**config.mk**
```make
export PLATFORM = asap7
export DESIGN_NAME = alu_instr_sequencer
export DESIGN_NICKNAME = d
export VERILOG_FILES = /design/src/rtl/cpu_ctrl_pkg.sv /design/src/rtl/reg_select_decoder.sv /design/src/rtl/alu_instr_sequencer.sv
export SDC_FILE = /design/constraint.sdc
export NUM_CORES = 1
export LEC_CHECK = 0
export BUFFER_PORTS_ARGS = -buffer_cell BUFx2_ASAP7_75t_R
export CAP_MARGIN = 10
export CELL_PAD_IN_SITES_DETAIL_PLACEMENT = 1
export CELL_PAD_IN_SITES_GLOBAL_PLACEMENT = 1
export CORE_MARGIN = 3
export CORE_UTILIZATION = 27
export CORNER = TC
export CTS_CLUSTER_SIZE = 28
export DETAILED_ROUTE_END_ITERATION = 8
export GPL_TIMING_DRIVEN = 0
export PLACE_DENSITY_LB_ADDON = 0.1
export SYNTH_ARGS = -nofsm -noshare
export SYNTH_HDL_FRONTEND = slang
export SYNTH_SLANG_ARGS = --single-unit
```
**constraint.sdc**
```tcl
# times in ps, capacitances in fF
create_clock -name Clock -period 250 [get_ports Clock]
set_input_delay 25 -clock Clock [delete_from_list [all_inputs] [get_ports Clock]]
set_output_delay 25 -clock Clock [all_outputs]
set_load 5 [all_outputs]
```
**src/rtl/cpu_ctrl_pkg.sv**
```systemverilog
// rtl/cpu_ctrl_pkg.sv - shared opcodes, IR field positions and sequencer states
package cpu_ctrl_pkg;

    localparam logic [4:0] OP_ADD  = 5'b00011;
    localparam logic [4:0] OP_SUB  = 5'b00100;
    localparam logic [4:0] OP_AND  = 5'b00101;
    localparam logic [4:0] OP_OR   = 5'b00110;
    localparam logic [4:0] OP_ROR  = 5'b00111;
    localparam logic [4:0] OP_ROL  = 5'b01000;
    localparam logic [4:0] OP_SHR  = 5'b01001;
    localparam logic [4:0] OP_SHRA = 5'b01010;
    localparam logic [4:0] OP_SHL  = 5'b01011;
    localparam logic [4:0] OP_MUL  = 5'b01111;
    localparam logic [4:0] OP_DIV  = 5'b10000;

    localparam int OPC_HI = 31;
    localparam int OPC_LO = 27;
    localparam int RA_HI  = 26;
    localparam int RA_LO  = 23;
    localparam int RB_HI  = 22;
    localparam int RB_LO  = 19;
    localparam int RC_HI  = 18;
    localparam int RC_LO  = 15;

    typedef enum logic [3:0] {
        ST_IDLE, ST_T0, ST_T1, ST_T2, ST_T3, ST_T4, ST_T5, ST_T6, ST_DONE, ST_ILL
    } ctrl_state_t;

    function automatic logic op_supported(input logic [4:0] op);
        case (op)
            OP_ADD, OP_SUB, OP_AND, OP_OR, OP_ROR, OP_ROL,
            OP_SHR, OP_SHRA, OP_SHL, OP_MUL, OP_DIV: op_supported = 1'b1;
            default:                                 op_supported = 1'b0;
        endcase
    endfunction

    function automatic logic op_is_muldiv(input logic [4:0] op);
        op_is_muldiv = (op == OP_MUL) || (op == OP_DIV);
    endfunction

endpackage

```
**src/rtl/reg_select_decoder.sv**
```systemverilog
// rtl/reg_select_decoder.sv - 4-bit register index to 16-bit one-hot select
module reg_select_decoder (
    input  logic [3:0]  index,
    input  logic        enable,
    output logic [15:0] onehot
);

    assign onehot = enable ? (16'd1 << index) : 16'd0;

endmodule

```
**src/rtl/alu_instr_sequencer.sv**
```systemverilog
// rtl/alu_instr_sequencer.sv - T0..T6 control sequencer for reg-to-reg ALU instructions
module alu_instr_sequencer
    import cpu_ctrl_pkg::*;
(
    input  logic        Clock,
    input  logic        Clear,
    input  logic        Start,
    input  logic        MemReady,
    input  logic [31:0] IR,
    output logic        PCout,
    output logic        MDRout,
    output logic        Zlowout,
    output logic        ZHighout,
    output logic        MARin,
    output logic        PCin,
    output logic        MDRin,
    output logic        IRin,
    output logic        Yin,
    output logic        Zin,
    output logic        LOin,
    output logic        HIin,
    output logic        IncPC,
    output logic        Read,
    output logic [15:0] Rout,
    output logic [15:0] Rin,
    output logic [4:0]  operation,
    output logic        Busy,
    output logic        Done,
    output logic        Illegal
);

    ctrl_state_t state;
    logic        t1_held;

    logic [4:0] opcode;
    logic [3:0] ra, rb, rc;
    logic       legal, muldiv;
    logic       unused_ir_bits;

    assign opcode = IR[OPC_HI:OPC_LO];
    assign ra     = IR[RA_HI:RA_LO];
    assign rb     = IR[RB_HI:RB_LO];
    assign rc     = IR[RC_HI:RC_LO];
    assign legal  = op_supported(opcode);
    assign muldiv = op_is_muldiv(opcode);
    assign unused_ir_bits = ^IR[14:0];

    always_ff @(posedge Clock) begin
        if (Clear) begin
            state   <= ST_IDLE;
            t1_held <= 1'b0;
        end else begin
            case (state)
                ST_IDLE: if (Start) state <= ST_T0;
                ST_T0:   state <= ST_T1;
                ST_T1:   if (MemReady) state <= ST_T2;
                ST_T2:   state <= ST_T3;
                ST_T3:   state <= legal ? ST_T4 : ST_ILL;
                ST_T4:   state <= ST_T5;
                ST_T5:   state <= muldiv ? ST_T6 : ST_DONE;
                ST_T6:   state <= ST_DONE;
                default: state <= ST_IDLE;
            endcase
            // Marks T1 repeat cycles so PC is loaded only once per fetch.
            t1_held <= (state == ST_T1) && !MemReady;
        end
    end

    logic       rout_en, rin_en;
    logic [3:0] rout_idx;

    assign rout_en  = ((state == ST_T3) && legal) || (state == ST_T4);
    assign rout_idx = (state == ST_T4) ? rc : rb;
    assign rin_en   = (state == ST_T5) && !muldiv;

    reg_select_decoder u_rout_dec (.index(rout_idx), .enable(rout_en), .onehot(Rout));
    reg_select_decoder u_rin_dec  (.index(ra),       .enable(rin_en),  .onehot(Rin));

    always_comb begin
        PCout = 1'b0; MDRout = 1'b0; Zlowout = 1'b0; ZHighout = 1'b0;
        MARin = 1'b0; PCin = 1'b0; MDRin = 1'b0; IRin = 1'b0;
        Yin = 1'b0; Zin = 1'b0; LOin = 1'b0; HIin = 1'b0;
        IncPC = 1'b0; Read = 1'b0; operation = 5'd0;
        Done = 1'b0; Illegal = 1'b0;
        Busy = (state != ST_IDLE);
        case (state)
            ST_T0: begin PCout = 1'b1; MARin = 1'b1; IncPC = 1'b1; Zin = 1'b1; end
            ST_T1: begin Zlowout = 1'b1; PCin = !t1_held; Read = 1'b1; MDRin = 1'b1; end
            ST_T2: begin MDRout = 1'b1; IRin = 1'b1; end
            ST_T3: Yin = legal;
            ST_T4: begin operation = opcode; Zin = 1'b1; end
            ST_T5: begin Zlowout = 1'b1; LOin = muldiv; end
            ST_T6: begin ZHighout = 1'b1; HIin = 1'b1; end
            ST_DONE: Done = 1'b1;
            ST_ILL:  Illegal = 1'b1;
            default: ;
        endcase
    end

endmodule

```
Word level (Yosys, flattened, before mapping)
Memory sizes are Yosys's and may differ from the RTL's.
Cells that the tools add are included.
{ "totals": {"ff_bits": 5, "latchBits": 0, "ramBits": 0, "romBits": 32, "elab_cells": 51, "memories": 1} }
{ "classes": {"add_sub_neg": 0, "n_mul": 0, "div_mod_pow": 0, "n_lt_le_gt_ge": 0, "n_eq_ne": 13, "shift": 2, "mux": 20, "bitwise_logic": 0, "reduce_logical": 13} }
{ "mem_list": {"columns": ["name", "words", "width", "rd", "rd_clocked_by_memory_dff", "wr", "line_no", "text"], "rows": [
  ["(no name shown)", 32, 1, 1, 0, 0, "cpu_ctrl_pkg.sv:30", "case (op)"]
]} }
{ "ops": {"columns": ["cell", "n"], "rows": [
  ["two-way mux 16 bit", 2],
  ["case mux 4 bit (8 select lines)", 1],
  ["<< shifter 1 x 4 -> 16 bit, first input constant", 2],
  ["two-way mux 4 bit", 5],
  ["== test 4 x 3 -> 1 bit, second input constant", 4],
  ["two-way mux 1 bit", 11],
  ["== test 4 x 2 -> 1 bit, second input constant", 2],
  ["== test 4 bit, second input constant", 2],
  ["== test 5 x 4 -> 1 bit, second input constant", 1],
  ["== test 5 bit, second input constant", 1],
  ["two-way mux 5 bit", 1],
  ["== test 4 x 1 -> 1 bit, second input constant", 1],
  ["zero test 4 bit", 1],
  ["inequality test 2 bit, second input constant", 2],
  ["nonzero test 4 bit", 1],
  ["OR reduction 2 bit", 2],
  ["logical AND 1 bit", 3],
  ["zero test 1 bit", 3],
  ["logical OR 1 bit", 2],
  ["AND reduction 2 bit", 1]
]} }

Depth between registers and ports, before layout
Gate-level depths: netlist (run 1).
{ "logic_depth": {"depth_word": 5, "depth_mapped": 6} }

By module
From an unflattened synthesis (run 1), not the netlist that was laid out.
{ "hier_totals": {"hier_cells": 132, "hier_area_um2": 14.172} }
{ "by_module_without_submodules": {"columns": ["module", "instances", "cells_per_inst", "area_each_um2"], "rows": [
  ["alu_instr_sequencer", 1, 82, 8.748],
  ["reg_select_decoder", 2, 25, 2.712]
]} }

Worst setup path before layout (run 1)
Ideal clock, no wire load.
{ "synth_path": {"path_kind": "flip-flop to output port", "start": "reg state[2]", "end": "out Rin[2]", "arrival_ps": 226.7, "t_required_ps": 225.0, "setup_slack_ps": -1.7, "path_stages_with_launch": 5, "path_cell_list": "DFFHQNx1 > BUFx2 > OR4x2 > OR4x1 > NOR3x1"} }
{ "synth_between": {"elab_chain_len": 3} }
{ "synth_lines": {"columns": ["element", "line_no", "text"], "rows": [
  ["start, declared", "alu_instr_sequencer.sv:32", "ctrl_state_t state;"],
  ["start signal, assigned", "alu_instr_sequencer.sv:58", "ST_T3: state <= legal ? ST_T4 : ST_ILL;"],
  ["start signal, assigned", "alu_instr_sequencer.sv:60", "ST_T5: state <= muldiv ? ST_T6 : ST_DONE;"],
  ["== test 4 x 3 -> 1 bit", "alu_instr_sequencer.sv:74", "assign rin_en = (state == ST_T5) && !muldiv;"],
  ["logical AND 1 bit", "alu_instr_sequencer.sv:74", null],
  ["two-way mux 16 bit", "reg_select_decoder.sv:8", "assign onehot = enable ? (16'd1 << index) : 16'd0;"],
  ["end, declared", "alu_instr_sequencer.sv:25", "output logic [15:0] Rin,"]
]} }
No other way between the ends.

Final worst setup path (run 1)
{ "layout_path": {"start": "reg state[1]", "end": "out Rout[11]"} }
{ "layout_between": {"elab_chain_len": 4, "word_cells_on_any_way": 7, "classes_between": "2 x eq/ne; 1 x shift; 2 x mux; 2 x reduce/logical"} }
{ "layout_lines": {"columns": ["element", "line_no", "text"], "rows": [
  ["== test 4 x 3 -> 1 bit (on tied branches)", "alu_instr_sequencer.sv:72, alu_instr_sequencer.sv:73", null],
  ["two-way mux 4 bit or logical AND 1 bit (tied branches)", "alu_instr_sequencer.sv:73, alu_instr_sequencer.sv:72", null],
  ["<< shifter 1 x 4 -> 16 bit or logical OR 1 bit (tied branches)", "reg_select_decoder.sv:8, alu_instr_sequencer.sv:72", null],
  ["two-way mux 16 bit (*)", "reg_select_decoder.sv:8", null],
  ["end, declared", "alu_instr_sequencer.sv:24", "output logic [15:0] Rout,"]
]} }
Mark *: on every way between the ends. The rest lies on a longest branch, timed or not.

==> results.md, run 1 <==
* CP Launch Type: register
* Reg power frac at 18.8%
* Fin crit share at 119%
* CP required at 225 ps
* DR DRC count at 0
* Syn Nets at 182
* FF+latch count, synth at 5
* Root Driver: BUFx2
* Status: finished, violations left
* Sequential area share after synthesis at a little over a tenth
* Latest clock arrival within the worst-skew pair at 36 ps
* CTS tree: done
* Die Y-Extent at 13.2 um
* Clk buf depth at 2
* RSZ-0062 raised after global routing: yes
* Setup TNS Final at -1466 ps
* Largest family of logic cells by synthesized area: simple AND/OR/NAND/NOR gates
* Fin util at a little over half
* Layout cell share with drive strength beyond 1 at approximately two thirds
* Reg clk slew, reported paths at 12 ps
* Fin. max-slew vios at 0
* WP data arrival at 273 ps
* Area grow syn2layout at 85.7%
* Cell count after synthesis at 146
* Critical path class: register to primary output
* Pleak at 34.5 nW
* Cell-internal power at 89.9 uW
* Max-Cap Viols at 0
* Tightest Pin Transition at 70.5 ps
* Max IR drop VDD at 1.08 mV
* Initial Utilization at 29.1%
* Combinational power share at between 60% and 70%
* Worst Skew at 1.37 ps
* First-pass GRT wire length at 937 um
* Adder-Cell Fraction of Synth Area at 0%
* Leading cell type in the layout, fill and taps excluded: BUFx3
* Tot Pwr at 149 uW
* Antenna diodes at 0
* Compound-cell area share of the yosys netlist at a little under an eighth
* Failing checks: negative setup slack
* Routed Antenna Nets at 0
* Pwr/cell area at about 5700 nW/um2
* Die area at 174 um2
* Routed WL per cell at between 2 and 2.5 um
* Boundary pin count at 90
* Largest net degree at the start of global routing at 11
* Most frequent cells in the layout: BUFx3 (47), BUFx2 (32), BUFx6f (26)
* DR iter-0 viols at 63
* Detailed-route via count at 1671
* CORE AREA at 48.1 um2
* Simple-gate share of the synthesized area at 64.0%
* GPL Wtd Cong at 0.526
* GR Util All Layers at 4.23%
* Fin. Hold Viols at 0
* Worst slew margin at 78.0%
* Switching share of power at approximately two fifths
* Die Width at 13.2 um
* Total iterations of the first detailed-routing run at 2
* Syn Area/Cell at 0.0959 um2
* Routed wire length at 637 um
* Mapped Area at 14.0 um2
* Xor and xnor area share after synthesis at 0%
* # hold bufs at CTS at 0
* Setup crit end kind: primary output
* Tmin final at 298 ps
* Synth Warn # at 1
* Nets@finish at between 200 and 300
* Post-Place Setup Slack at -23.7 ps
* Min-delay worst type: input pin to register
* CTS Buf Count at 3
* Hpwl dp at 532 um
* Register area at roughly 1.5 um2
* Synth cell types at 24
* Grt ovf at 0
* Area of the multi-input gates at 11.9 um2
* Endpoints failing setup at 39
* Max Freq at 3360 MHz
* Vias in the first global route at 1676
* Final worst setup slack at -47.9 ps
* Filler Cells Inserted at 392
* Clock share of power at 17.3%
* H-tree depth at 1
* Sink Count at 5
* I/O Buffers at 72
* Crit-path max FO at 5
* Row cnt at 25
* Via density at 5.76
* Net switching power figure at 58.7 uW
cells by family after synthesis:
kind of cell,after synthesis
buffers and inverters,32
AND/OR/NAND/NOR,95
AO/OA/AOI/OAI,14
flip-flops,5
worst max-delay path, cell delays in order (launching register included):
cell and delay (ps):
DFFHQNx1 59, BUFx6f 24, NAND2x2 9, OR3x2 42
OR3x1 30, OA21x2 32, NOR2x1 14, BUFx3 25
cell usage after synthesis:
| library cell | count | area share, % |
|---|---|---|
| OR4x2 | 1 | 0.83 |
| OA21x2 | 8 | 5.8 |
| OR4x1 | 1 | 0.73 |
| NOR3x1 | 2 | 2.3 |
| OR3x2 | 1 | 0.73 |
| BUFx6f | 3 | 3.1 |
| NAND2x1 | 3 | 1.9 |
| AND3x1 | 15 | 9.4 |
| OR3x1 | 14 | 8.8 |
| AND4x2 | 3 | 2.5 |
| AND4x1 | 6 | 4.4 |
| INVx1 | 21 | 6.6 |
| AO22x1 | 1 | 0.94 |
| AO221x1 | 2 | 2.1 |
| AND3x4 | 1 | 1.5 |
| BUFx2 | 8 | 4.2 |
| OR2x2 | 1 | 0.63 |
| AND2x2 | 19 | 12 |
| NAND2x2 | 1 | 1.0 |
| AND5x1 | 3 | 2.5 |
| AOI211x1 | 1 | 1.3 |
| OA211x2 | 2 | 1.7 |
| DFFHQNx1 | 5 | 10 |
| NOR2x1 | 24 | 15 |
timing repair:
action	in CTS	in global routing
pin swaps	21	14
setup buffers	11	10
hold endpoints to repair	0	0
setup endpoints to repair	41	48
gates resized for setup	77	36
path summary, 6_finish.rpt:
kind                         startpoint               endpoint  slack, ps  cells after the start
setup / recovery  state[1]$_SDFFE_PP0P_               Rout[11]        -48                      7
hold reg to reg   state[3]$_SDFFE_PP0P_  state[0]$_SDFFE_PP0P_         78                      2
hold / removal                 MemReady     t1_held$_SDFF_PP0_         11                      3
setup reg to reg  state[1]$_SDFFE_PP0P_  state[3]$_SDFFE_PP0P_          8                      8
per-stage QoR:
step	hold WS, ps	instance area [um2]	std cells
2_1_floorplan	33.2	14.0	146
3_3_place_gp	50.3	20.7	268
3_5_place_dp	50.9	20.7	268
4_1_cts	11.2	24.1	283
5_1_grt	10.7	26.0	290
6_report	11.4	26.0	290
routing by layer:
metal  global-route usage, %  vias to the layer above  routed length (um)
M7                         0                        -                   0
M6                         0                        0                   0
M5                      2.84                        0                  70
M4                      4.12                       49                 108
M3                      7.91                      100                 279
M2                      6.18                      843                 179
M1                         -                      679                   -
flip-flops by register name (all words and copies together) (netlist names):
register / count
t1_held: 1
state: 4
power by group through the flow:
stage	Sequential, mW	Combinational (mW)	Clock, mW
2_1_floorplan	0.0284	0.0498	0
3_3_place_gp	0.0285	0.0690	0
3_5_place_dp	0.0285	0.0702	0
4_1_cts	0.0280	0.0834	0.0260
5_1_grt	0.0280	0.0993	0.0279
6_report	0.0279	0.0949	0.0258
area by class of cell:
type / count / share of cell area (%)
multi-input combinational: 109 / 45.7
timing repair buffer: 91 / 34.2
sequential: 5 / 5.61
tap: 50 / 5.61
buffer: 10 / 4.09
inverter: 21 / 3.70
clock buffer: 4 / 1.12
(Power assumes the default switching activity.)
==> run 2, diff against run 1 <==
==> constraint.sdc (replaced) <==
# times in ps, capacitances in fF
create_clock -name Clock -period 250 [get_ports Clock]
set_input_delay 0 -clock Clock [delete_from_list [all_inputs] [get_ports Clock]]
set_output_delay 0 -clock Clock [all_outputs]
set_load 5 [all_outputs]
==> results.md, run 2 (same netlist as run 1, synthesis figures left out) <==
* Hpwl dp at 542 um (+1.8%)
* Tot Pwr at 155 uW (+4.1%)
* Fin cells at 290 (unchanged)
* Row cnt at 25 (unchanged)
* Pleak at 32.0 nW (-7.3%)
* Max Freq at 3630 MHz (+8.3%)
* Antenna diodes at 0 (unchanged)
* Register with the most flip-flops: state
* Root Driver: BUFx2
* WHS Endpoint: state[2]$_SDFFE_PP0P_
* Tmin final at 275 ps (-22.7 ps)
* Leading cell type in the layout, fill and taps excluded: BUFx2
* WP data arrival at 275 ps (+2 ps)
* Crit-path max FO at 8 (+3)
* Reg clk slew, reported paths at 14 ps (about the same)
* Tightest Pin Transition at 71.5 ps (+1.04 ps)
* H-tree depth at 1 (unchanged)
* Worst Reg-to-Reg Cells at 8 (unchanged)
* I/O Buffers at 72 (unchanged)
* Die area at 174 um2 (unchanged)
* DR iter-0 viols at 47 (-25%)
* CTS tree: done
* Fin. Hold Viols at 0 (unchanged)
* Setup TNS Final at -597 ps (+870 ps)
* Grt ovf at 0 (unchanged)
* Most frequent cells in the layout: BUFx2 (49), BUFx3 (38), NOR2x1 (22)
* Routed Antenna Nets at 0 (unchanged)
* Endpoints failing setup at 32 (-18%)
* Flop2flop setup slack at 13 ps (+5 ps)
* Dpl cell area at 20.7 um2 (about the same)
* R2r endpoint: state[3]$_SDFFE_PP0P_
* Sink Count at 5 (unchanged)
* Max-Cap Viols at 0 (unchanged)
* R2R Path Start: state[1]$_SDFFE_PP0P_
* Clk buf depth at 2 (unchanged)
* Largest net degree at the start of global routing at 11 (unchanged)
* Vias in the first global route at 1708 (+1.9%)
* Die Width at 13.2 um (unchanged)
* GPL Wtd Cong at 0.523 (-0.67%)
* CP required at 250 ps (+25 ps)
* Max IR drop VDD at 1.18 mV (+8.4%)
* Area grow syn2layout at 80.4%
* Initial Utilization at 29.1% (unchanged)
* Fin. max-slew vios at 0 (unchanged)
* Latest clock arrival within the worst-skew pair at 37 ps (about the same)
* RSZ-0062 raised after global routing: yes
* Boundary pin count at 90 (unchanged)
* Die Y-Extent at 13.2 um (unchanged)
* Worst Skew at 1.83 ps (+0.464 ps)
* Routed WL per cell at 2.28 um (+3.9%)
* Max FFs per register at 4 (unchanged)
* Fin crit share at 110% (-9.1 points)
* Status: finished, violations left
* Post-Place Setup Slack at -2.91 ps (+20.8 ps)
* CORE AREA at 48.1 um2 (unchanged)
* Routed wire length at 662 um (+3.9%)
* CTS Buf Count at 3 (unchanged)
* Inst Count DP at 268 (unchanged)
* Top flop regs: state (4), t1_held (1)
* Layout cell share with drive strength beyond 1 at 64.2% (-0.83 points)
* Final instance area at 25.3 um2 (-2.9%)
* Nets@finish at 277 (unchanged)
* Filler Cells Inserted at 386 (-1.5%)
* GR Util All Layers at 4.27% (+0.035 points)
* Hold path cells at 4 (+1)
* Detailed-route via count at 1653 (-1.1%)
* CP Launch Type: register
* Worst slew margin at 77.7% (-0.32 points)
* First-pass GRT wire length at 942 um (+0.53%)
* DR DRC count at 0 (unchanged)
* HP Start: Clear
* Pwr/cell area at 6130 nW/um2 (+7.2%)
* Critical path class: register to primary output
* Final worst setup slack at -25.2 ps (+22.7 ps)
* Hold slack at 15.6 ps (+4.21 ps)
* Total iterations of the first detailed-routing run at 3 (+1)
* Failing checks: negative setup slack
* Setup crit end kind: primary output
* Fin util at 52.5% (-1.5 points)
* Via density at 5.70 (-1.1%)
* Min-delay worst type: input pin to register
run 2: per-layer routing:
metal	routed length [um]	track usage [%]	vias up
M7	0	0	-
M6	0	0	0
M5	64	2.98	0
M4	92	3.18	49
M3	315	8.61	104
M2	189	6.25	821
M1	-	-	679
run 2: worst max path at each step:
stage | startpoint | end | slack [ps] | depth (start not counted)
3_3_place_gp | state[2]$_SDFFE_PP0P_ | Rin[2] | -1 | 5
5_1_grt | state[1]$_SDFFE_PP0P_ | Rout[2] | -33 | 7
2_1_floorplan | state[2]$_SDFFE_PP0P_ | Rin[2] | 23 | 4
4_1_cts | state[1]$_SDFFE_PP0P_ | Rout[1] | -22 | 7
3_5_place_dp | state[2]$_SDFFE_PP0P_ | Rin[2] | -3 | 5
6_report | state[1]$_SDFFE_PP0P_ | Rout[2] | -25 | 7
run 2: where the power goes:
part	internal, mW	leakage (nW)	switching [mW]
Sequential	0.0266	1.11	0.00125
Clock	0.0288	0.512	0.0108
Combinational	0.0404	30.4	0.0467
run 2: repair_timing:
item                                   4_1_cts  5_1_grt
hold buffers                                 3        0
setup endpoints to repair                   32       34
pin swaps                                   28        2
gates resized for setup                     53       28
setup buffers                               10        7
endpoints found under the hold margin        3        0
run 2: area by class of cell:
| type | count | area [um2] | area share (%) |
|---|---|---|---|
| buffer | 11 | 1.04 | 4.10 |
| sequential | 5 | 1.46 | 5.77 |
| clock buffer | 4 | 0.423 | 1.67 |
| timing repair buffer | 90 | 8.09 | 32.0 |
| inverter | 21 | 0.962 | 3.81 |
| tap | 50 | 1.46 | 5.77 |
| multi-input combinational | 109 | 11.8 | 46.8 |
run 2: critical path, cell delays in order (launching register included):
cell      delay, ps
DFFHQNx1         59
BUFx6f           23
NAND2x2           9
OR3x2            44
OR3x1            34
OA21x2           26
NOR2x1           15
BUFx3            24
==> run 3, diff against run 2 <==
--- a/config.mk
+++ b/config.mk
@@ -5,12 +5,13 @@
 export SDC_FILE = /design/constraint.sdc
 export NUM_CORES = 1
 export LEC_CHECK = 0
+export ABC_AREA = 1
 export BUFFER_PORTS_ARGS = -buffer_cell BUFx2_ASAP7_75t_R
 export CAP_MARGIN = 10
 export CELL_PAD_IN_SITES_DETAIL_PLACEMENT = 1
 export CELL_PAD_IN_SITES_GLOBAL_PLACEMENT = 1
 export CORE_MARGIN = 3
-export CORE_UTILIZATION = 27
+export CORE_UTILIZATION = 32
 export CORNER = TC
 export CTS_CLUSTER_SIZE = 28
 export DETAILED_ROUTE_END_ITERATION = 8
==> results.md, run 3 <==
* Critical path class: register to primary output
* Initial Utilization at 33.7% (+4.6 points)
* Routed Antenna Nets at 0 (unchanged)
* Setup crit end kind: primary output
* Clk buf depth at 2 (unchanged)
* Fin util at 55.3% (+2.8 points)
* Crit path buf inv count at 3 (+1)
* Endpoints failing setup at 33 (+3.1%)
* CP Depth at 8 (+1)
* RSZ-0062 raised after global routing: yes
* Synth cell types at 24 (unchanged)
* Post-Place Setup Slack at -28.8 ps (-25.9 ps)
* Cell count after synthesis at 158 (+8.2%)
* CP Launch Type: register
* Routed WL per cell at 2.16 um (-5.3%)
* Root Driver: BUFx2
* Synth area leader: NOR3x1
* Switching share of power at 48.6% (+11 points)
* Grt ovf at 0 (unchanged)
* GPL Wtd Cong at 0.535 (+2.3%)
* Register with the most flip-flops: state
* Top post-synthesis cells by count: NOR3x1 (33), INVx1 (16), OAI21x1 (12), OR3x1 (12)
* Tmin final at 298 ps (+22.5 ps)
* M3 WL post-DR at 305 um (-3.2%)
* Combinational power share at 72.1% (+16 points)
* Max incr delay on CP at 72 ps (+13 ps)
* Worst slew margin at 60.2% (-17 points)
* Crit path max-delay family: simple AND/OR/NAND/NOR gates
* Tightest Pin Transition at 127 ps (+55.9 ps)
* Sink Count at 5 (unchanged)
* Pleak at 35.1 nW (+9.7%)
* Status: finished, violations left
* Top flop regs: state (4), t1_held (1)
* FF+latch count, synth at 5 (unchanged)
* Total iterations of the first detailed-routing run at 2 (-1)
* DR iter-0 viols at 51 (+8.5%)
* Final instance area at 30.7 um2 (+22%)
* Via density at 5.63 (-1.2%)
* Max IR drop VDD at 1.92 mV (+63%)
* Routed wire length at 683 um (+3.2%)
* Synth async-reset ratio at 0% (unchanged)
* Latest clock arrival within the worst-skew pair at 38 ps (about the same)
* Die Width at 13.6 um (+3.3%)
* CTS Buf Count at 3 (unchanged)
* Sequential area share after synthesis at 7.80% (-2.6 points)
* Pwr/cell area at 9170 nW/um2 (+50%)
* R2r endpoint: state[0]$_SDFFE_PP0P_
* Max FFs per register at 4 (unchanged)
* Syn Area/Cell at 0.118 um2 (+23%)
* HP Start: Clear
* Nets@finish at 299 (+7.9%)
* Critical-path top delay cell: DFFHQNx2
* Top FF cell, synth: DFFHQNx1
* Synth top area share at 28.3% (+13 points)
* M4 wire len at 117 um (+27%)
* Die Y-Extent at 13.6 um (+3.3%)
* Vias in the first global route at 1769 (+3.6%)
* Leading cell type in the layout, fill and taps excluded: BUFx3
* Layout cell share with drive strength beyond 1 at 55.3% (-8.8 points)
* Antenna diodes at 0 (unchanged)
* Die area at 186 um2 (+6.8%)
* Fin crit share at 119% (+9.0 points)
* Count leader, synth: NOR3x1
* Filler Cells Inserted at 435 (+13%)
* Synth Warn # at 1 (unchanged)
* Mapped Area at 18.7 um2 (+34%)
* WP data arrival at 298 ps (+23 ps)
* Reg clk slew, reported paths at 16 ps (+2 ps)
* CP Launch Point: state[1]$_SDFFE_PP0P_
* Worst Setup EP: Rout[3]
* GR Util All Layers at 4.16% (-0.11 points)
* Worst Skew at 2.35 ps (+0.518 ps)
* I/O Buffers at 73 (+1.4%)
* Failing checks: negative setup slack
* Max Freq at 3360 MHz (-7.6%)
* Min-delay worst type: input pin to register
* CP required at 250 ps (about the same)
* Net switching power figure at 137 uW (+130%)
* R2R Path Start: state[2]$_SDFFE_PP0P_
* Fin. Hold Viols at 0 (unchanged)
* Worst Reg-to-Reg Cells at 8 (unchanged)
* Area grow syn2layout at 64.3%
* H-tree depth at 1 (unchanged)
* Syn Nets at 194 (+6.6%)
* Reg power frac at 13.3% (-4.7 points)
* Detailed-route via count at 1779 (+7.6%)
* Cell Chain, Critical Path: BUFx6f > NAND2x2 > NOR2x2 > INVx4 > OAI21x1 > NAND3x1 > NOR3x1 > BUFx3
* Fin. max-slew vios at 0 (unchanged)
* First-pass GRT wire length at 961 um (+2.0%)
* DR DRC count at 0 (unchanged)
* Routed M2 length at 210 um (+11%)
* Largest net degree at the start of global routing at 11 (unchanged)
* Hpwl dp at 563 um (+3.9%)
* Crit-path max FO at 4 (-4)
* Max-Cap Viols at 0 (unchanged)
* Cell-internal power at 145 uW (+51%)
* Clock share of power at 14.6% (-11 points)
* Top post-synthesis cells by area: NOR3x1 (28%), NAND3x1 (9.4%), DFFHQNx1 (7.8%), OAI21x1 (7.5%), OR3x1 (5.6%)
* Tot Pwr at 282 uW (+82%)
* Most frequent cells in the layout: BUFx3 (48), BUFx2 (45), NOR3x1 (31)
* CORE AREA at 55.5 um2 (+15%)
* Flop2flop setup slack at 11 ps (-2 ps)
* Row cnt at 27 (+8.0%)
* Dpl cell area at 25.6 um2 (+24%)
* Boundary pin count at 90 (unchanged)
* Final worst setup slack at -47.7 ps (-22.5 ps)
* CTS tree: done
==> run 3: cell count changes after synthesis, moves of 4 or more <==
cell,previous run,this run
NOR3x1,2,33
AND2x2,19,3
NOR2x1,24,11
OAI21x1,0,12
NAND3x1,0,11
OA21x2,8,1
AND4x1,6,0
AOI21x1,0,6
NAND2x1,3,9
INVx1,21,16
NAND2x2,1,6
AND3x1,15,11
INVx2,0,4
==> run 3: cell families after synthesis <==
| group | synth area share (%) |
|---|---|
| buffers and inverters | 14.7 |
| AND/OR/NAND/NOR | 65.2 |
| flip-flops | 7.80 |
| AO/OA/AOI/OAI | 12.2 |
==> run 3: per-stage QoR <==
stage	TNS, ps	hold WS (ps)	instances
after floorplan	0	-7.21	158
after global placement	-641	15.1	285
after detailed placement	-678	15.3	285
after CTS	-1428	1.81	302
after global routing	-1717	7.76	316
final	-1319	5.89	316
==> run 3: worst min-delay path by stage <==
stage / to / slack (ps) / depth (start not counted)
4_1_cts: state[1]$_SDFFE_PP0P_ / 2 / 4
5_1_grt: state[1]$_SDFFE_PP0P_ / 8 / 4
3_5_place_dp: state[2]$_SDFFE_PP0P_ / 15 / 2
3_3_place_gp: state[2]$_SDFFE_PP0P_ / 15 / 2
2_1_floorplan: state[2]$_SDFFE_PP0P_ / -7 / 1
6_report: state[1]$_SDFFE_PP0P_ / 6 / 4
==> run 3: cell type report <==
class                           instances  area (um2)  area share, %
Tap cell                               54        1.57           5.13
Sequential cell                         5        1.49           4.84
Buffer                                 11        1.52           4.94
Multi-Input combinational cell        118        15.1           49.2
Clock buffer                            4       0.423           1.38
Inverter                               23        1.24           4.04
Timing Repair Buffer                  101        9.36           30.5
==> run 3: worst reg2reg max path: stages, from the launching register on <==
cell and delay, ps:
DFFHQNx2 69, BUFx6f 26, BUFx6f 19, NAND2x2 15
OR3x1 22, BUFx3 21, NOR2x1 13, OR3x1 30
NOR2x1 11
==> run 3: metal layers <==
metal	part of all wire, %	vias to the layer above	global-route usage [%]
M7	0	-	0
M6	0	0	0
M5	7.3	0	1.96
M4	17	42	4.22
M3	45	103	7.81
M2	31	903	6.58
M1	-	731	-
==> run 3: power by group through the flow <==
| stage | Clock [mW] | Sequential (mW) | Combinational (mW) |
|---|---|---|---|
| 6_report | 0.0412 | 0.0374 | 0.203 |
| 2_1_floorplan | 0 | 0.0379 | 0.119 |
| 5_1_grt | 0.0431 | 0.0375 | 0.213 |
| 3_5_place_dp | 0 | 0.0387 | 0.157 |
| 3_3_place_gp | 0 | 0.0385 | 0.156 |
| 4_1_cts | 0.0413 | 0.0367 | 0.178 |
==> run 3: repair_timing <==
item	4_1_cts	5_1_grt
hold endpoints to repair	5	0
endpoints found under the setup margin	37	42
hold buffers	4	0
setup buffers	9	16
pin swaps	8	5
cloned	0	1
resized for setup	31	52
